===== src/rtl/trdb_pkg.sv =====
// Shared types and constants for the trace-debug packet decoder.
package trdb_pkg;

  localparam int TRDB_LEN_W = 6;

  typedef enum logic [1:0] {
    TRDB_FMT0 = 2'd0,
    TRDB_FMT1 = 2'd1,
    TRDB_FMT2 = 2'd2,
    TRDB_FMT3 = 2'd3
  } trdb_format_e;

  typedef enum logic [1:0] {
    TRDB_SUB0 = 2'd0,
    TRDB_SUB1 = 2'd1,
    TRDB_SUB2 = 2'd2,
    TRDB_SUB3 = 2'd3
  } trdb_subformat_e;

endpackage


===== src/rtl/trdb_packet_decoder.sv =====
// Frames a length-prefixed trace byte stream into packets and decodes the header fields.
// packet_valid_o rises one cycle after the last payload byte; ready_o is low while a packet waits.
module trdb_packet_decoder
  import trdb_pkg::*;
#(
  parameter int unsigned MAX_BYTES = 32
) (
  input  logic                     clk_i,
  input  logic                     rst_ni,
  input  logic [7:0]               data_i,
  input  logic                     valid_i,
  output logic                     ready_o,
  output logic                     packet_valid_o,
  input  logic                     packet_ready_i,
  output trdb_format_e             packet_format_o,
  output trdb_subformat_e          packet_subformat_o,
  output logic [8*MAX_BYTES-1:0]   payload_o,
  output logic [TRDB_LEN_W-1:0]    length_o,
  output logic [4:0]               branches_o,
  output logic                     err_o
);

  localparam int unsigned PW = 8 * MAX_BYTES;
  localparam logic [TRDB_LEN_W-1:0] LEN_ONE = 1;

  typedef enum logic [1:0] {
    ST_IDLE,
    ST_COLLECT,
    ST_OUTPUT
  } state_e;

  state_e                  state_q, state_d;
  logic [TRDB_LEN_W-1:0]   len_q, len_d;
  logic [TRDB_LEN_W-1:0]   cnt_q, cnt_d;
  logic [PW-1:0]           payload_q, payload_d;
  logic                    valid_q, valid_d;
  logic                    err_q, err_d;
  logic                    byte_xfer;
  trdb_format_e            fmt;

  assign ready_o   = (state_q != ST_OUTPUT);
  assign byte_xfer = valid_i && ready_o;

  always_comb begin
    state_d   = state_q;
    len_d     = len_q;
    cnt_d     = cnt_q;
    payload_d = payload_q;
    valid_d   = valid_q;
    err_d     = 1'b0;
    case (state_q)
      ST_IDLE: begin
        if (byte_xfer) begin
          if ((data_i != 8'd0) && (32'(data_i) <= MAX_BYTES)) begin
            len_d     = data_i[TRDB_LEN_W-1:0];
            cnt_d     = '0;
            payload_d = '0;
            state_d   = ST_COLLECT;
          end else begin
            err_d = 1'b1;
          end
        end
      end
      ST_COLLECT: begin
        if (byte_xfer) begin
          for (int k = 0; k < int'(MAX_BYTES); k++) begin
            if (cnt_q == k[TRDB_LEN_W-1:0]) payload_d[8*k +: 8] = data_i;
          end
          cnt_d = cnt_q + LEN_ONE;
          if (cnt_q == (len_q - LEN_ONE)) begin
            state_d = ST_OUTPUT;
            valid_d = 1'b1;
          end
        end
      end
      ST_OUTPUT: begin
        if (packet_ready_i) begin
          state_d = ST_IDLE;
          valid_d = 1'b0;
        end
      end
      default: begin
        state_d = ST_IDLE;
        valid_d = 1'b0;
      end
    endcase
  end

  always_ff @(posedge clk_i) begin
    if (!rst_ni) begin
      state_q   <= ST_IDLE;
      len_q     <= '0;
      cnt_q     <= '0;
      payload_q <= '0;
      valid_q   <= 1'b0;
      err_q     <= 1'b0;
    end else begin
      state_q   <= state_d;
      len_q     <= len_d;
      cnt_q     <= cnt_d;
      payload_q <= payload_d;
      valid_q   <= valid_d;
      err_q     <= err_d;
    end
  end

  // Header fields are decoded straight from the stored payload; they only mean something while valid.
  assign fmt                = trdb_format_e'(payload_q[1:0]);
  assign packet_format_o    = fmt;
  assign packet_subformat_o = (fmt == TRDB_FMT3) ? trdb_subformat_e'(payload_q[3:2]) : TRDB_SUB0;
  assign payload_o          = (fmt == TRDB_FMT3) ? (payload_q >> 4) : (payload_q >> 2);
  assign branches_o         = (fmt == TRDB_FMT1) ? payload_q[6:2] : 5'd0;
  assign length_o           = len_q;
  assign packet_valid_o     = valid_q;
  assign err_o              = err_q;

endmodule


===== config.mk =====
export PLATFORM = asap7
export DESIGN_NAME = trdb_packet_decoder
export DESIGN_NICKNAME = d
export VERILOG_FILES = /design/src/rtl/trdb_pkg.sv /design/src/rtl/trdb_packet_decoder.sv
export SDC_FILE = /design/constraint.sdc
export NUM_CORES = 1
export LEC_CHECK = 0
export ABC_AREA = 1
export ABC_CLOCK_PERIOD_IN_PS = 703
export BUFFER_PORTS_ARGS = -buffer_cell BUFx2_ASAP7_75t_R
export CORE_MARGIN = 1.2
export CORE_UTILIZATION = 25
export CORNER = TC
export CTS_BUF_LIST = BUFx8_ASAP7_75t_R
export DETAILED_ROUTE_END_ITERATION = 16
export GPL_TIMING_DRIVEN = 0
export SETUP_SLACK_MARGIN = 15.0
export SYNTH_ARGS = -nofsm -noshare
export SYNTH_HDL_FRONTEND = slang
export SYNTH_SLANG_ARGS = --single-unit
export TNS_END_PERCENT = 100

===== constraint.sdc =====
# times in ps, capacitances in fF
create_clock -name clk_i -period 703 [get_ports clk_i]
set_input_delay 70.3 -clock clk_i [delete_from_list [all_inputs] [get_ports clk_i]]
set_output_delay 70.3 -clock clk_i [all_outputs]
set_load 10 [all_outputs]

-- Yosys cells after proc, flatten, opt, wreduce, memory -nomap -nowiden
Cells that the tools add are included.
Widths: inputs -> output; s select.
- add/subtract/negate cells: 2
- magnitude comparators: 1
- equal/unequal tests: 74
- mux-type cells: 54
- bitwise operators: 1
- reduce and logical (&&, ||, !) cells: 43
- operator list (operator ; number):
    $mux 256 ; 3
    $pmux 256 s2 ; 1
    $mux 8 ; 32
    $mux 254 ; 1
    $reduce_and 5->1 ; 33
    $eq 6x5->1 const B ; 16
    $ne 2x2->1 const B ; 38
    $eq 6x4->1 const B ; 8
    $eq 6x3->1 const B ; 4
    $mux 6 ; 3
    $eq 6x2->1 const B ; 2
    $mux 2 ; 6
    $pmux 6 s2 ; 1
    $le 8x6->1 const B ; 1
    $reduce_and 4->1 ; 2
    $reduce_bool 8->1 ; 1
    $add 6x1->6 const B ; 1
    $eq 6x1->1 const B ; 1
    $eq 6x6->1 ; 1
    $logic_not 6->1 ; 1
    $pmux 2 s3 ; 1
    $reduce_and 3->1 ; 2
    $sub 6x1->6 const B ; 1
    $mux 5 ; 1
    other kinds (8) ; 14
- bits in registers: 272
- output and inout port bits: 274
- logic and storage cells: 212

-- Logic depth before layout (Yosys ltp)
Gate-level depths: netlist (run 1).
- depth after elaboration: 5
- depth in mapped cells: 11

-- Least setup slack after synthesis (run 1)
No wires, ideal clock.
- kind: register -> output
- from: reg payload_q[1]
- to: out payload_o[105]
- arrival time: 261.0 ps
- data required time: 632.7 ps
- path slack: 371.7 ps
- cell stages (with the launch flop): 6
- path buffers: 3
- cells stage by stage: DFFHQNx1 NOR2x1 BUFx2 BUFx2 BUFx2 AO21x1
- cells in the longest elaborated chain, start to end: 2
- ends and longest elaborated chain (element ; RTL line ; source):
    start: declaration ; trdb_packet_decoder.sv:35 ; logic [PW-1:0] payload_q, payload_d;
    start signal: assignment ; trdb_packet_decoder.sv:101 ; payload_q <= payload_d;
    $eq 2x2->1 ; trdb_packet_decoder.sv:111 ; assign payload_o = (fmt == TRDB_FMT3) ? (payload_q >> 4) : (payload_q >> 2);
    $mux 254 ; trdb_packet_decoder.sv:111 ;
    end: declaration ; trdb_packet_decoder.sv:17 ; output logic [8*MAX_BYTES-1:0] payload_o,
No other way between the ends.

-- Worst setup path in the final report (run 1)
- from: reg payload_q[1]
- to: out payload_o[129]
Same word-level chain as after synthesis.

==> results of run 1 <==
## metal layers
layer / wire length (um) / part of all wire
M7: 0 / 0
M6: 6 / 0.00062
M5: 239 / 0.025
M4: 1220 / 0.13
M3: 4570 / 0.47
M2: 3640 / 0.38
## worst max-delay path, stage by stage (launching register included)
cell and delay, ps:
DFFHQNx1 76, NOR2x1 35, BUFx2 49, BUFx2 51, BUFx2 49, AO21x1 33
BUFx2 41
## kinds of logic (layout without fill, tap and decap cells)
group	count (synthesis)	after routing	synth area share
compound gates	867	867	0.363
xor+xnor	7	7	0.00436
buf+inv	484	822	0.112
flops	272	272	0.308
other cells	1	2	0.000170
simple gates	614	614	0.212
## cells in the mapped netlist (all sizes together), types with 6 or more instances
library cell | number | share of area
AND2 | 6 | 0.0023
OAI21 | 262 | 0.12
OR3 | 13 | 0.0044
AOI21 | 314 | 0.14
AND3 | 26 | 0.0088
NOR2 | 284 | 0.097
OA21 | 27 | 0.011
INV | 292 | 0.050
DFFHQN | 272 | 0.31
NAND2 | 278 | 0.095
AO21 | 259 | 0.088
BUF | 192 | 0.062
## registers in the layout, indices dropped and copies added (netlist names)
register / cells
length_o: 6
payload_q: 256
err_o: 1
state_q: 2
packet_valid_o: 1
cnt_q: 6
## power by group
| group | switching [mW] | leakage (nW) | internal, mW |
|---|---|---|---|
| Clock | 0.180 | 10.8 | 0.211 |
| Sequential | 0.00137 | 59.5 | 0.463 |
| Combinational | 0.0748 | 233 | 0.0211 |
| Total | 0.256 | 303 | 0.695 |
## area by class of cell
type                            count  area (um2)
Multi-Input combinational cell   1488         149
Tie cell                            2      0.0875
Buffer                            192        16.0
Fill cell                        4987         725
Inverter                          292        12.9
Clock inverter                     12       0.671
Sequential cell                   272        79.3
Timing Repair Buffer              283        20.6
Tap cell                          296        8.63
Clock buffer                       43        7.52
## worst min path at each step
stage / slack (ps) / startpoint / depth (start not counted) / end
4_1_cts: 8 / rst_ni / 2 / err_o
3_5_place_dp: 65 / length_o[4] / 1 / length_o[4]
2_1_floorplan: 62 / length_o[4] / 1 / length_o[4]
5_1_grt: 8 / rst_ni / 2 / err_o
3_3_place_gp: 64 / length_o[4] / 1 / length_o[4]
6_report: 13 / rst_ni / 2 / err_o
## stage by stage
step | hold WS [ps] | utilization | std cells
6_report | 12.8 | 0.289 | 2880
5_1_grt | 8.17 | 0.289 | 2880
4_1_cts | 8.22 | 0.289 | 2880
3_5_place_dp | 64.8 | 0.281 | 2825
3_3_place_gp | 64.4 | 0.281 | 2825
2_1_floorplan | 61.9 | - | 2246
==> run_results.csv, run 1 <==
group,metric,value,unit
sta,min_period_over_period,0.711,
die,start_util,0.252,
synthesis,syn_inst,2245,
global_route,track_usage,0.0948,
clock_tree,clockRootBuffer,"BUFx8",
synthesis,synthFlopType,"DFFHQNx1",
global_route,overflow,0,
place,place_congestion,0.595,
final_layout,final_cell_mix,"BUFx2, AOI21x1, INVx1",
clock_tree,cts.clk_slew.worst_paths,16,ps
sta,worst_pin_slew,119,ps
clock_tree,clock_path_buffers,3,
outcome,outcome,"complete, no violations",
synthesis,synth-warning-count,1,
worst_setup_path,rrSetupSlack,340,ps
place,place_hpwl,7.46,mm
sta,tns,0,ps
place,post-place-ws,301,ps
clock_tree,cts_setup_buffers,0,
sta,finalHoldViolCount,0,
die,dieWidth,34.5,um
clock_tree,postCtsResizedCells,0,
worst_setup_path,reg2reg_to,"payload_q[23]",
global_route,top_usage_layer,"M2",
synthesis,yosys_register_bits,272,
clock_tree,cts_hold_buf,0,
worst_setup_path,crit_arrival,429,ps
flow_run,max_cap_viol_count,0,
final_layout,fin_nets,2580,
final_layout,syn_to_final_growth,14.6,%
clock_tree,numCtsBuffers,37,
detailed_routing,avgViaCountPerCell,7.52,
pwr,p_total,0.952,mW
die,ioPinCount,286,
clock_tree,clock_latency,85,ps
place,numPortBuffers,283,
worst_setup_path,cp.required,633,ps
worst_setup_path,crit_path_end,"payload_o[129]",
global_route,grt_pass1_wl,13.1,mm
final_layout,final_common_cell,"BUFx2",
sta,drv_slew,0,
worst_setup_path,crit_type,"register to output pin",
clock_tree,cts_tree,"done",
detailed_routing,vias,21700,
detailed_routing,antenna_left,0,
worst_setup_path,r2r_cells,7,
worst_setup_path,path_max_fanout,10,
die,num_rows,118,
die,die_h,34.5,um
pwr,max-vdd-ir-drop,1.23,mV
sta,setup_ws,203,ps
synthesis,synth_area,257,um2
detailed_routing,route.detailed.drc,0,
global_route,use_m3,0.189,
sta,setup_viol_count_final,0,
pwr,power_density,3230,mW/mm2
detailed_routing,drt_pass1_iterations,4,
final_layout,final_cell_area,295,um2
global_route,grt_util_m4,0.0400,
global_route,grt_max_degree,12,
detailed_routing,drt-total-wl,9.68,mm
synthesis,synth.avg_cell_area,0.115,um2
clock_tree,htreeDepth,2,
place,place_area,287,um2
sta,fin_skew,4.08,ps
detailed_routing,routedWlPerCell,3.36,um
sta,rsz0062_at_grt,"no",
die,dieArea,0.00119,mm2
synthesis,synth-seq-area-share,0.308,
final_layout,layout-drive-gt1-share,0.223,
sta,max_freq,2000,MHz
global_route,use_m2,0.218,
synthesis,synthArstFlopShare,0,
clock_tree,numClockSinks,272,
worst_setup_path,r2r_start,"state_q[0]",
final_layout,diodes,0,
worst_setup_path,critPathLaunchType,"register",
worst_setup_path,end_kind,"output pin",
die,coreArea,0.00102,mm2
global_route,grt_pass1_vias,18500,
detailed_routing,drt-initial-drc-count,272,
synthesis,synthDistinctLibCells,27,
sta,min_period,500,ps
pwr,p_leak,303,nW
worst_hold_path,hold_path.class,"input pin to register",
worst_setup_path,critPathLaunch,"payload_q[1]",
sta,maxSlewHeadroom,0.629,
(Power assumes the default switching activity.)
==> inputs of run 2 (changes only) <==
ABC_CLOCK_PERIOD_IN_PS = 400   (was 703)
clock period = 400 ps   (was 703 ps; I/O delays follow)
==> run 2 against run 1 <==
Net effect: wire length increased by 0.12%; utilization increased by 0.48 points; sequential cell count unchanged; final area increased by 1.7%; first-iteration DRC count decreased by 18%; total power increased by 76%; count of clock-buffer cells in the layout unchanged; non-clock buffer count increased by 14; via count increased by 0.34%; clock skew decreased by 0.29 ps; critical path type unchanged; critical endpoint is now payload_o[74]; largest power group unchanged.
==> run_results.csv, run 2 (synthesis results as in run 1) <==
group,metric,value,unit
final_layout,syn_to_final_growth,16.5,%
final_layout,diodes,0,
detailed_routing,route.detailed.drc,0,
sta,tns,0,ps
clock_tree,clock_latency,85,ps
detailed_routing,drt_pass1_iterations,4,
global_route,use_m2,0.218,
global_route,overflow,0,
final_layout,multi_input_area,149,um2
sta,rsz0062_at_grt,"yes",
final_layout,largest_reg_flops,256,
sta,min_period,381,ps
worst_setup_path,r2r_start,"state_q[0]",
worst_setup_path,end_kind,"output pin",
global_route,grt_util_m4,0.0400,
worst_setup_path,critPathLaunch,"payload_q[1]",
detailed_routing,antenna_left,0,
die,die_h,34.5,um
worst_setup_path,cp.required,360,ps
flow_run,max_cap_viol_count,0,
final_layout,fin_nets,2594,
clock_tree,cts.clk_slew.worst_paths,16,ps
global_route,grt_pass1_wl,13.2,mm
sta,drv_slew,0,
final_layout,final_cell_mix,"AOI21x1, INVx1, NOR2x1",
detailed_routing,routedWlPerCell,3.35,um
die,ioPinCount,286,
detailed_routing,avgViaCountPerCell,7.51,
detailed_routing,vias,21700,
worst_setup_path,reg2reg_to,"payload_q[7]",
global_route,track_usage,0.0950,
worst_setup_path,crit_arrival,341,ps
clock_tree,clock_path_buffers,3,
sta,maxSlewHeadroom,0.629,
pwr,max-vdd-ir-drop,2.16,mV
sta,fin_skew,3.80,ps
final_layout,final_common_cell,"AOI21x1",
die,coreArea,0.00102,mm2
sta,worst_pin_slew,119,ps
global_route,top_usage_layer,"M2",
pwr,p_total,1.68,mW
die,num_rows,118,
final_layout,final-seq-area,79.3,um2
pwr,p_leak,319,nW
worst_setup_path,crit_type,"register to output pin",
sta,max_freq,2620,MHz
sta,finalHoldViolCount,0,
outcome,outcome,"complete, no violations",
global_route,grt_max_degree,12,
clock_tree,numClockSinks,272,
worst_hold_path,hold_path.class,"input pin to register",
sta,setup_viol_count_final,0,
final_layout,regMostFlops,"payload_q",
place,numPortBuffers,283,
worst_hold_path,min_from,"data_i[4]",
place,place_congestion,0.595,
detailed_routing,drt-total-wl,9.69,mm
clock_tree,numCtsBuffers,37,
worst_setup_path,rrSetupSlack,37,ps
pwr,power_density,5590,mW/mm2
sta,min_period_over_period,0.953,
worst_setup_path,path_max_fanout,10,
worst_setup_path,r2r_cells,7,
final_layout,layout-drive-gt1-share,0.229,
clock_tree,clockRootBuffer,"BUFx8",
worst_setup_path,crit_path_end,"payload_o[74]",
die,dieWidth,34.5,um
global_route,grt_pass1_vias,18600,
die,start_util,0.252,
place,place_hpwl,7.46,mm
detailed_routing,drt-initial-drc-count,222,
clock_tree,htreeDepth,2,
final_layout,num-fill-cells,4976,
clock_tree,cts_tree,"done",
global_route,use_m3,0.189,
die,dieArea,0.00119,mm2
worst_setup_path,critPathLaunchType,"register",
-- run 2: changes by cell type in the layout (fill, tap and decap cells not counted), sizes merged --
cell,change
BUF,+14
-- run 2: worst max-delay path, cell delays in order (launching register included) --
cell	delay (ps)
DFFHQNx2	67
NOR2x2	23
BUFx6f	29
BUFx4f	31
BUFx4f	32
AO21x1	30
BUFx3	34
-- run 2: worst min path at each step --
stage / to / slack (ps) / cells after the start
after floorplan: err_o / 43 / 1
after global placement: length_o[4] / 64 / 1
after detailed placement: length_o[4] / 65 / 1
after CTS: length_o[4] / 0.5 / 4
after global routing: length_o[4] / 2 / 4
final: length_o[4] / 5 / 4
-- run 2: power by group --
group          total (mW)  switching [mW]  internal, mW
Combinational       0.171           0.132        0.0390
Sequential          0.816         0.00240         0.814
Clock               0.687           0.317         0.370
Total                1.68           0.452          1.22
-- run 2: through the flow --
| stage | hold WS [ps] | util | cell area [um2] | worst slack (ps) | std cells |
|---|---|---|---|---|---|
| 2_1_floorplan | 42.6 | - | 257 | 99.0 | 2246 |
| 3_3_place_gp | 64.4 | 0.281 | 287 | 27.5 | 2825 |
| 3_5_place_dp | 64.8 | 0.281 | 287 | 28.7 | 2825 |
| 4_1_cts | 0.507 | 0.292 | 298 | 12.0 | 2893 |
| 5_1_grt | 1.59 | 0.294 | 300 | 10.4 | 2894 |
| 6_report | 5.35 | 0.294 | 300 | 18.9 | 2894 |
-- run 2: layer usage --
metal / routed length, um / part of all wire / vias up
M7: 0 / 0 / -
M5: 237 / 0.024 / 4
M1: - / - / 7855
M4: 1210 / 0.13 / 250
M2: 3660 / 0.38 / 12200
M6: 1 / 0.00010 / 0
M3: 4580 / 0.47 / 1473
-- run 2: layout make-up --
| class | count | share of cell area |
|---|---|---|
| Buffer | 192 | 0.0587 |
| Clock buffer | 43 | 0.0251 |
| Clock inverter | 12 | 0.00224 |
| Inverter | 292 | 0.0430 |
| Multi-Input combinational cell | 1488 | 0.498 |
| Sequential cell | 272 | 0.265 |
| Tap cell | 296 | 0.0288 |
| Tie cell | 2 | 0.000292 |
| Timing Repair Buffer | 297 | 0.0796 |
-- run 2: repair_timing --
action | 4_1_cts | 5_1_grt
endpoints found under the setup margin | 256 | 232
setup buffers | 1 | 1
hold endpoints to repair | 18 | 0
resized for setup | 118 | 98
hold buffers | 12 | 0
pin swaps | 0 | 3
